===== src/rtl/rect_fill_engine.sv =====
// rect_fill_engine: clips a rectangle fill command to the screen and streams its pixels in raster order
module rect_fill_engine #(
  parameter int SCREEN_WIDTH  = 640,
  parameter int SCREEN_HEIGHT = 480,
  parameter int COLOR_WIDTH   = 32
) (
  input  logic                   clk,
  input  logic                   rst,
  input  logic                   i_cmd_valid,
  output logic                   o_cmd_ready,
  input  logic [9:0]             i_x0,
  input  logic [9:0]             i_y0,
  input  logic [9:0]             i_x1,
  input  logic [9:0]             i_y1,
  input  logic [COLOR_WIDTH-1:0] i_color,
  output logic                   o_pixel_we,
  output logic [9:0]             o_pixel_x,
  output logic [9:0]             o_pixel_y,
  output logic [COLOR_WIDTH-1:0] o_pixel_color,
  input  logic                   i_pixel_ready,
  output logic                   o_busy,
  output logic                   o_done,
  output logic [$clog2(SCREEN_WIDTH*SCREEN_HEIGHT+1)-1:0] o_pixel_count
);
  localparam int CW = $clog2(SCREEN_WIDTH*SCREEN_HEIGHT+1);
  localparam logic [9:0] XM = 10'(SCREEN_WIDTH - 1);
  localparam logic [9:0] YM = 10'(SCREEN_HEIGHT - 1);
  typedef enum logic [1:0] {IDLE, CLIP, FILL, DONE} state_t;
  state_t state, state_n;
  logic [9:0] xmin, xmax, ymin, ymax, cur_x, cur_y;
  logic [COLOR_WIDTH-1:0] color;
  logic [CW-1:0] cnt, pixel_count;
  logic last, empty;
  assign last  = cur_x == xmax && cur_y == ymax;
  assign empty = xmin > XM || ymin > YM;
  always_comb begin
    state_n = state;
    case (state)
      IDLE:    state_n = i_cmd_valid ? CLIP : IDLE;
      CLIP:    state_n = empty ? DONE : FILL;
      FILL:    state_n = (i_pixel_ready && last) ? DONE : FILL;
      default: state_n = IDLE;
    endcase
  end
  always_ff @(posedge clk) begin
    if (rst) begin
      state       <= IDLE;
      xmin        <= '0;
      xmax        <= '0;
      ymin        <= '0;
      ymax        <= '0;
      cur_x       <= '0;
      cur_y       <= '0;
      color       <= '0;
      cnt         <= '0;
      pixel_count <= '0;
    end else begin
      state <= state_n;
      case (state)
        IDLE: if (i_cmd_valid) begin
          xmin  <= i_x0 < i_x1 ? i_x0 : i_x1;
          xmax  <= i_x0 < i_x1 ? i_x1 : i_x0;
          ymin  <= i_y0 < i_y1 ? i_y0 : i_y1;
          ymax  <= i_y0 < i_y1 ? i_y1 : i_y0;
          color <= i_color;
          cnt   <= '0;
        end
        CLIP: begin
          xmax  <= xmax > XM ? XM : xmax;
          ymax  <= ymax > YM ? YM : ymax;
          cur_x <= xmin;
          cur_y <= ymin;
          if (empty) pixel_count <= '0;
        end
        FILL: if (i_pixel_ready) begin
          // count is published on the final beat so it is valid alongside o_done
          cnt   <= cnt + 1'b1;
          cur_x <= cur_x < xmax ? cur_x + 10'd1 : xmin;
          cur_y <= cur_x < xmax ? cur_y : cur_y + 10'd1;
          if (last) pixel_count <= cnt + 1'b1;
        end
        default: ;
      endcase
    end
  end
  assign o_cmd_ready   = state == IDLE;
  assign o_busy        = state != IDLE;
  assign o_pixel_we    = state == FILL;
  assign o_done        = state == DONE;
  assign o_pixel_x     = cur_x;
  assign o_pixel_y     = cur_y;
  assign o_pixel_color = color;
  assign o_pixel_count = pixel_count;
endmodule


===== config.mk =====
export PLATFORM = asap7
export DESIGN_NAME = rect_fill_engine
export DESIGN_NICKNAME = d
export VERILOG_FILES = /design/src/rtl/rect_fill_engine.sv
export SDC_FILE = /design/constraint.sdc
export NUM_CORES = 1
export LEC_CHECK = 0
export ABC_CLOCK_PERIOD_IN_PS = 500
export BUFFER_PORTS_ARGS = -buffer_cell BUFx2_ASAP7_75t_R
export CAP_MARGIN = 40
export CORE_MARGIN = 2.5
export CORE_UTILIZATION = 50
export CORNER = BC
export CTS_CLUSTER_DIAMETER = 15
export DETAILED_ROUTE_END_ITERATION = 6
export HOLD_SLACK_MARGIN = 5.0
export PLACE_DENSITY = 0.74
export SYNTH_ARGS = -nofsm -noshare
export SYNTH_HDL_FRONTEND = slang
export SYNTH_SLANG_ARGS = --single-unit

===== constraint.sdc =====
# times in ps, capacitances in fF
create_clock -name clk -period 500 [get_ports clk]
set_input_delay 150 -clock clk [delete_from_list [all_inputs] [get_ports clk]]
set_output_delay 150 -clock clk [all_outputs]
set_load 5 [all_outputs]

==> reports/results.tsv, run 1 <==
metric	value	unit
synthesized cell area	110	um^2
Num CTS Buffers	17	
Max-cap violations	0	
syn_area_per_cell	0.122	um^2
crit path time final	402	ps
Synth warnings	1	
cell repeated most along the worst path	INVx1	
Post-DP HPWL	1.94	mm
first-pass GRT wire length	3.92	mm
critical path's top delay family	buffers and inverters	
Slowest cell on crit path	INVx1	
CP peak stage delay	51	ps
Cells after DPL	1106	
WL M3	1.17	mm
Worst-Skew Late Latency	64	ps
Layout Cells excl Fill	1138	
Worst-path clk slew	12	ps
drt first-iter violations	254	
CTS tree	done	
leading cell type in the layout, fill and taps excluded	BUFx2	
die area	392	um^2
DR WL M4	268	um
final wirelength	2.58	mm
Worst Hold Class	flop to flop	
CP endpoint kind	output port	
Worst Tran Pin Value	134	ps
Num Clock Sinks	132	
Hold-fix buffers, CTS	0	
Yosys cell types	38	
via count	8514	
total grt overflow	0	
Ant. Diodes	0	
Hold Fails Final Rpt	0	
most frequent cells in the layout	BUFx2 (150), DFFHQNx1 (132), INVx1 (131), OA211x2 (76), AO21x1 (75)	
Setup crit start kind	flop	
Rel. slew slack	58.2	%
routed vias/inst	7.48	
# setup viols final	0	
Arr. time, crit path	252	ps
FMAX	2480	MHz
die width	19.8	um
Core Area	215	um^2
Slew Limit Fails	0	
Area Overhead vs Synth	15.6	%
final net count	1093	
CP required	350	ps
Yosys reg bits	132	
Clock Skews	4.96	ps
RSZ-0062 raised after global routing	no	
Leakage	0.0797	uW
Worst Setup Path Type	flop to output port	
root buffer cell	BUFx4	
starting density of the core	51.0	%
share of cells above drive strength 1	42.1	%
Routed Antenna Nets	0	
CP bufs+invs	3	
Cell Rows	54	
P per Cell Area	9910	nW/um^2
Die H	19.8	um
CP max FO	21	
CTS H-tree lvls	4	
largest net degree at the start of global routing	75	
num ports	151	
routed length on M2	945	um
status	finished, final reports clean	
Mapped Cells	899	
sequential share of the synthesized area	35.1	%
total setup buffers inserted after CTS	0	
# fillers	1152	
drt drc	0	
Peak VDD IR	0.00362	V
setup_tns	0	ps
hold_ws	37.0	ps
DR pass1 iterations	4	
clk buf depth	2	
Top FF cell, synth	DFFHQNx1	
WL per Instance	2.26	um
syn nets	975	
GP Congestion	0.572	
Power Total	1260	uW
Tcrit/Tclk final	80.5	%
Post-CTS Resized	0	
async set-or-reset flop fraction in the synthesized netlist	0	%
sequence of cells on the critical path	INVx1 -> NAND2x1 -> INVx1 -> BUFx2	
PortBufs	150	
total track usage	7.70	%
vias in the first global route	7545	
## layout make-up
cell class / count / area (um^2) / area share, %
Sequential cell: 132 / 38.5 / 30.4
Tap cell: 108 / 3.15 / 2.49
Clock inverter: 9 / 1.14 / 0.898
Clock buffer: 23 / 4.94 / 3.90
Timing Repair Buffer: 159 / 12.3 / 9.71
Inverter: 131 / 5.73 / 4.52
Multi-Input combinational cell: 576 / 60.9 / 48.1
## path summary, 6_finish.rpt
| path | start | end | slack [ps] | cells past startpoint |
|---|---|---|---|---|
| max reg2reg | state[1] | o_pixel_count[9] | 147 | 8 |
| max | state[1] | o_pixel_we | 98 | 4 |
| min reg2reg | xmin[2] | o_pixel_x[2] | 37 | 1 |
| min | xmin[2] | o_pixel_x[2] | 37 | 1 |
## metal layers
layer / GRT usage (%) / up-vias / share of wire, %
M3: 14.6 / 546 / 46
M2: 16.7 / 4475 / 37
M5: 3.58 / 2 / 7.3
M7: 0 / - / 0
M4: 2.81 / 131 / 10
M1: - / 3360 / -
M6: 0 / 0 / 0
## sequential cells by signal (all words and copies together) (netlist names)
register and cells:
cnt 19, o_pixel_color 32, o_pixel_count 19, o_pixel_x 10
o_pixel_y 10, state 2, xmax 10, xmin 10
ymax 10, ymin 10
## metrics by stage
step	cell area [um^2]	setup WS, ps	util [%]
floorplan	110	161	-
global placement	120	120	55.8
detailed placement	121	117	56.1
CTS	127	98.4	58.9
global route	127	86.5	58.9
finish	127	97.5	58.9
## cells by family (layout without fill, tap and decap cells)
kind of cell / Yosys count / count (layout) / synth area share, %
fa+ha+maj: 1 / 1 / 0.120
simple gates: 264 / 264 / 21.9
flops: 132 / 132 / 35.1
compound gates: 285 / 285 / 29.8
buf+inv: 191 / 322 / 9.30
xor+xnor: 26 / 26 / 3.82
## synthesized netlist by cell type (2+ instances only)
cell	count	share of area (%)
DFFHQNx1	132	35
INVx1	131	5.2
OA211x2	76	8.1
AO21x1	75	6.0
BUFx2	58	3.9
NAND2x1	49	3.9
OR3x1	49	3.9
OA21x2	47	4.4
OR2x2	46	3.7
AND2x2	35	2.8
NOR2x1	30	2.4
XNOR2x2	21	3.1
AND4x1	18	1.7
AOI21x1	16	1.7
OR4x1	15	1.4
OAI21x1	14	1.5
AND3x1	13	1.0
AOI211x1	12	1.9
AO22x1	9	1.1
AO221x1	7	0.93
AO32x1	7	0.75
AOI221x1	7	1.3
OR5x1	6	0.64
AO33x2	5	0.67
XOR2x2	4	0.59
OA222x2	3	0.48
AOI22x1	2	0.27
OAI22x1	2	0.27
## worst register-to-register path, delay by kind of cell, from the launching register on
kind                   cells  stage delay, ps
AOI/OAI and AO/OA          1              15
buffers and inverters      2              75
DFF                        1              50
and+or+nand+nor            5             206
## where the power goes
part	switching (uW)	internal (uW)	leakage (uW)	total, uW
Combinational	157	150	0.0527	306
Clock	187	292	0.00550	479
Sequential	27.1	443	0.0215	470
Note: power is estimated with default switching activity, not from simulation.
==> run 2, diff against run 1 <==
--- a/config.mk
+++ b/config.mk
@@ -5,7 +5,8 @@
 export SDC_FILE = /design/constraint.sdc
 export NUM_CORES = 1
 export LEC_CHECK = 0
-export ABC_CLOCK_PERIOD_IN_PS = 500
+export ABC_AREA = 1
+export ABC_CLOCK_PERIOD_IN_PS = 390
 export BUFFER_PORTS_ARGS = -buffer_cell BUFx2_ASAP7_75t_R
 export CAP_MARGIN = 40
 export CORE_MARGIN = 2.5
@@ -14,7 +15,7 @@
 export CTS_CLUSTER_DIAMETER = 15
 export DETAILED_ROUTE_END_ITERATION = 6
 export HOLD_SLACK_MARGIN = 5.0
-export PLACE_DENSITY = 0.74
+export PLACE_DENSITY = 0.73
 export SYNTH_ARGS = -nofsm -noshare
 export SYNTH_HDL_FRONTEND = slang
 export SYNTH_SLANG_ARGS = --single-unit
==> constraint.sdc (replaced) <==
# times in ps, capacitances in fF
create_clock -name clk -period 390 [get_ports clk]
set_input_delay 117 -clock clk [delete_from_list [all_inputs] [get_ports clk]]
set_output_delay 117 -clock clk [all_outputs]
set_load 5 [all_outputs]
==> run 2 against run 1 <==
Net effect:
- die area increased by 6.7%
- critical path depth unchanged
- clock skew shrank 0.71 ps
- hold slack better by 6.4 ps
- core utilization down 0.062 points
- power grew 53%
- via count shrank 2.0%
- flip-flop and latch count is the same
- register-to-register slack lost 45 ps
- largest cell class unchanged
==> reports/results.tsv, run 2 <==
metric	value	unit	change
Ant. Diodes	0		unchanged
total setup buffers inserted after CTS	0		unchanged
total grt overflow	0		unchanged
die width	20.5	um	+3.3%
# setup viols final	0		unchanged
Cells after DPL	1226		+11%
Max-cap violations	0		unchanged
simple-gate share of the synthesized area	20.6	%	-1.2 points
most frequent cells in the layout	BUFx2 (150), INVx1 (147), DFFHQNx1 (132), OA21x2 (127), NAND2x1 (91)		
Synth top cells by count	INVx1 (148), DFFHQNx1 (132), OA21x2 (127), NAND2x1 (91), NOR2x1 (89)		
Post-DP HPWL	1.93	mm	-0.71%
Num Clock Sinks	132		unchanged
Post-Place Cell Area	130	um^2	+8.0%
hold_ws	43.4	ps	+6.41 ps
Worst Setup Path Type	flop to output port		
sequential share of the synthesized area	32.2	%	-2.9 points
via count	8343		-2.0%
adder-cell share of the synthesized area	0.549	%	+0.43 points
async set-or-reset flop fraction in the synthesized netlist	0	%	unchanged
Top FF cell, synth	DFFHQNx1		
Leakage	0.0837	uW	+5.1%
final wirelength	2.48	mm	-3.6%
num ports	151		unchanged
Setup crit start kind	flop		
Yosys cell types	35		-7.9%
syn nets	1079		+11%
PortBufs	150		unchanged
multi-input combinational cell area	69.0	um^2	+13%
Worst-path clk slew	12	ps	about the same
DR pass1 iterations	4		unchanged
Slew Limit Fails	0		unchanged
area leader, netlist	DFFHQNx1		
Arr. time, crit path	246	ps	-7 ps
xor and xnor area share after synthesis	5.28	%	+1.5 points
register area	38.5	um^2	unchanged
P per Cell Area	14000	nW/um^2	+42%
Die H	20.5	um	+3.3%
Synth warnings	1		unchanged
final net count	1209		+11%
CP max FO	17		-19%
most numerous cell in the Yosys netlist	INVx1		
synthesized cell area	119	um^2	+9.1%
clk buf depth	2		unchanged
CP endpoint kind	output port		
Worst Hold Class	flop to flop		
syn_area_per_cell	0.119	um^2	-2.2%
Routed Antenna Nets	0		unchanged
die area	419	um^2	+6.7%
root buffer cell	BUFx4		
Tcrit/Tclk final	93.0	%	
Peak VDD IR	0.00447	V	+23%
Post-CTS Resized	0		unchanged
largest family of logic cells by synthesized area	compound AO/OA/AOI/OAI gates		
CTS H-tree lvls	4		unchanged
vias in the first global route	7818		+3.6%
Hold-fix buffers, CTS	0		unchanged
synth top area cells	DFFHQNx1 (32%), OA21x2 (11%), AOI21x1 (8.1%)		
compound-gate portion of the synthesized area	31.3	%	+1.5 points
status	finished, final reports clean		
Num CTS Buffers	17		unchanged
Layout Cells excl Fill	1258		+11%
Hold Fails Final Rpt	0		unchanged
drt drc	0		unchanged
Mapped Cells	1003		+12%
setup_tns	0	ps	unchanged
Worst Tran Pin Value	197	ps	+63.2 ps
Area Overhead vs Synth	14.7	%	
max reg flops	32		unchanged
Core Area	233	um^2	+8.3%
FMAX	2760	MHz	
post-synth top area share	32.2	%	-2.9 points
# fillers	1283		+11%
CP required	273	ps	-77 ps
total track usage	7.25	%	-0.45 points
Worst-Skew Late Latency	63	ps	about the same
Cell Rows	56		+3.7%
GP Congestion	0.545		-4.7%
routed vias/inst	6.63		-11%
WL per Instance	1.97	um	-13%
Yosys reg bits	132		unchanged
largest net degree at the start of global routing	68		-9.3%
CTS tree	done		
Clock Skews	4.25	ps	-0.713 ps
starting density of the core	51.3	%	+0.38 points
RSZ-0062 raised after global routing	no		
crit path time final	363	ps	
Final Cell Area	137	um^2	+8.1%
leading cell type in the layout, fill and taps excluded	BUFx2		
drt first-iter violations	169		-33%
first-pass GRT wire length	3.94	mm	+0.69%
share of cells above drive strength 1	38.2	%	-3.9 points
Rel. slew slack	38.5	%	-20 points
[run 2: kinds of logic (layout without fill, tap and decap cells)]
group / count (synthesis) / in the layout
AOI/OAI and AO/OA: 351 / 351
and+or+nand+nor: 262 / 262
buffers and inverters: 214 / 357
DFF: 132 / 132
xor gates and xnor gates: 39 / 39
adders and majority gates: 5 / 5
[run 2: stage by stage]
stage / util, % / setup slack (ps) / power [uW]
after floorplan: - / 114 / 1230
after global placement: 56.0 / 72.6 / 1320
after detailed placement: 56.0 / 69.3 / 1320
after CTS: 58.9 / 25.5 / 1930
after global routing: 58.9 / 14.8 / 1980
final: 58.9 / 27.2 / 1920
[run 2: critical path, cell delays in order, from the launching register on]
cell      delay (ps)
DFFHQNx1          63
INVx1             28
NOR2x2            25
BUFx3             34
BUFx2             27
[run 2: worst paths after layout]
path	startpoint	endpoint	slack, ps	cells past startpoint
setup reg to reg	state[0]	o_pixel_y[9]	102	9
hold reg to reg	xmin[1]	o_pixel_x[1]	43	3
hold / removal	xmin[1]	o_pixel_x[1]	43	3
setup / recovery	state[0]	o_pixel_we	27	4
[run 2: metal layers]
metal  vias to the layer above  track usage, %  routed length, um
M6                           0               0                  0
M3                         351            13.6               1130
M2                        4406            16.2                989
M4                         117            2.43                190
M7                           -               0                  0
M1                        3467               -                  -
M5                           2            3.29                169
[run 2: area by class of cell]
type	instances	share of cell area (%)
Tap cell	112	2.38
Multi-Input combinational cell	657	50.4
Sequential cell	132	28.1
Timing Repair Buffer	162	8.88
Clock inverter	12	1.50
Inverter	163	5.37
Clock buffer	20	3.42
[run 2: power breakdown]
part / total, uW / internal, uW / switching (uW)
logic: 635 / 277 / 358
registers: 670 / 613 / 56.9
clock network: 619 / 368 / 252
==> run 3, diff against run 2 <==
--- a/config.mk
+++ b/config.mk
@@ -15,7 +15,7 @@
 export CTS_CLUSTER_DIAMETER = 15
 export DETAILED_ROUTE_END_ITERATION = 6
 export HOLD_SLACK_MARGIN = 5.0
-export PLACE_DENSITY = 0.73
+export PLACE_DENSITY_LB_ADDON = 0.08
 export SYNTH_ARGS = -nofsm -noshare
 export SYNTH_HDL_FRONTEND = slang
 export SYNTH_SLANG_ARGS = --single-unit
==> run 3 against run 2 <==
Net effect:
- count of clock-buffer cells in the layout is 2 higher
- critical path type unchanged
- cell area fell by 0.29%
- critical endpoint unchanged
- non-clock buffer count is 2 lower
- core utilization down 0.17 points
- register-to-register slack improved by 26 ps
- maximum frequency increased by 8.4%
- global-route usage is essentially flat
- flip-flop and latch count did not move
==> reports/results.tsv, run 3 (synthesis results as in run 2) <==
metric	value	unit	change
status	finished, final reports clean		
switching part of the total	33.8	%	-0.82 points
reg2reg end	o_pixel_y[9]		
FMAX	2990	MHz	+8.4%
WHS Path Cells	3		unchanged
Num Clock Sinks	132		unchanged
CP bufs+invs	2		-1
Leakage	0.0839	uW	+0.29%
Hold Path End	o_pixel_x[0]		
Seq pwr share	34.4	%	-0.4 points
CTS tree	done		
Net Sw Power	658	uW	-1.3%
Core Area	233	um^2	unchanged
CP required	273	ps	about the same
Tcrit/Tclk final	85.8	%	-7.2 points
combinational share of power	32.8	%	-0.2 points
Slew Limit Fails	0		unchanged
first-pass GRT wire length	3.94	mm	-0.20%
max reg flops	32		unchanged
total setup buffers inserted after CTS	0		unchanged
drt first-iter violations	174		+3.0%
crit path time final	335	ps	-28.2 ps
Slowest cell on crit path	DFFHQNx1		
Setup crit start kind	flop		
final wirelength	2.51	mm	+1.1%
CP endpoint kind	output port		
Ant. Diodes	0		unchanged
num ports	151		unchanged
starting density of the core	51.3	%	unchanged
Post-DP HPWL	1.93	mm	+0.31%
critical path's top delay family	buffers and inverters		
# fillers	1344		+4.8%
Worst Setup Path Type	flop to output port		
Hold-fix buffers, CTS	0		unchanged
vias in the first global route	7667		-1.9%
Worst-path clk slew	12	ps	about the same
total grt overflow	0		unchanged
register area	38.5	um^2	unchanged
Routed Antenna Nets	0		unchanged
Cell Rows	56		unchanged
Area Overhead vs Synth	14.3	%	
die area	419	um^2	unchanged
P per Cell Area	14200	nW/um^2	+1.3%
# setup viols final	0		unchanged
total track usage	7.27	%	+0.019 points
GP Congestion	0.536		-1.8%
Rel. slew slack	40.9	%	+2.4 points
worst hold start	xmin[0]		
most frequent cells in the layout	BUFx2 (150), INVx1 (147), DFFHQNx1 (132), OA21x2 (127), NAND2x1 (91)		
Layout Cells excl Fill	1255		-0.24%
clk buf depth	2		unchanged
Worst Tran Pin Value	189	ps	-7.61 ps
drt drc	0		unchanged
Post-CTS Resized	0		unchanged
sequence of cells on the critical path	NOR2x2 -> BUFx3 -> BUFx2		
CTS H-tree lvls	4		unchanged
PortBufs	150		unchanged
WL per Instance	2.00	um	+1.4%
Power Total	1940	uW	+1.1%
Internal Power	1290	uW	+2.3%
Worst Hold Class	flop to flop		
DR pass1 iterations	3		-1
final net count	1207		-0.17%
Cells after DPL	1224		-0.16%
leading cell type in the layout, fill and taps excluded	BUFx2		
Num CTS Buffers	17		unchanged
share of cells above drive strength 1	38.1	%	-0.16 points
Worst-Skew Late Latency	64	ps	about the same
multi-input combinational cell area	69.0	um^2	unchanged
Crit Reg-Reg Startpoint	state[1]		
Reg2Reg Setup Slack	128	ps	+26 ps
root buffer cell	BUFx4		
Clock Power Share	32.8	%	+0.6 points
Max-cap violations	0		unchanged
die width	20.5	um	unchanged
Reg2Reg Depth	8		-1
critical path startpoint	state[1]		
setup_tns	0	ps	unchanged
routed vias/inst	6.65		+0.32%
CP peak stage delay	59	ps	-4 ps
CP max FO	15		-2
Die H	20.5	um	unchanged
via count	8350		+0.084%
Arr. time, crit path	218	ps	-28 ps
largest net degree at the start of global routing	68		unchanged
Hold Fails Final Rpt	0		unchanged
Clock Skews	5.70	ps	+1.45 ps
Peak VDD IR	0.00435	V	-2.6%
RSZ-0062 raised after global routing	no		
-- run 3: worst max path at each step --
| stage | endpoint | slack, ps | cells after the start |
|---|---|---|---|
| 2_1_floorplan | cnt[7] | 114 | 8 |
| 3_3_place_gp | ymin[0] | 85 | 12 |
| 3_5_place_dp | ymin[3] | 83 | 12 |
| 4_1_cts | o_pixel_we | 51 | 3 |
| 5_1_grt | o_pixel_we | 44 | 3 |
| 6_report | o_pixel_we | 55 | 3 |
-- run 3: layer usage --
metal / global-route usage [%] / vias to the layer above / wire length (um)
M2: 16.9 / 4418 / 1050
M1: - / 3463 / -
M3: 13.1 / 351 / 1110
M4: 2.89 / 118 / 198
M7: 0 / - / 0
M6: 0 / 0 / 0
M5: 2.79 / 0 / 152
-- run 3: power by group through the flow --
stage	Sequential, uW	Combinational, uW	Clock (uW)
detailed placement	685	640	0
CTS	670	641	642
global route	674	669	659
finish	670	638	637
floorplan	674	555	0
global placement	685	639	0
-- run 3: layout make-up --
type / count / area share, %
repair buffers: 160 / 8.82
multi-input cells: 657 / 50.5
flip-flops and latches: 132 / 28.2
inverters: 163 / 5.39
well taps: 112 / 2.39
clock buffers: 22 / 3.77
clock inverters: 9 / 0.961
-- run 3: worst register-to-register path, stage delays in order, from the launching register on --
cell and delay (ps):
DFFHQNx1 59, NOR2x2 34, NAND2x1 26, AND2x2 39, AOI21x1 14, BUFx3 30, NAND2x1 27, NAND2x1 10
AOI21x1 10
-- run 3: stage by stage --
step                cell area (um^2)  hold WS [ps]  setup WS, ps  utilization, %
finish                           137          45.1          55.4            58.7
global route                     137          46.2          44.1            58.7
CTS                              137          43.7          51.4            58.7
detailed placement               130          45.5          82.7            55.9
global placement                 130          45.2          84.7            55.9
floorplan                        119          43.2           114               -
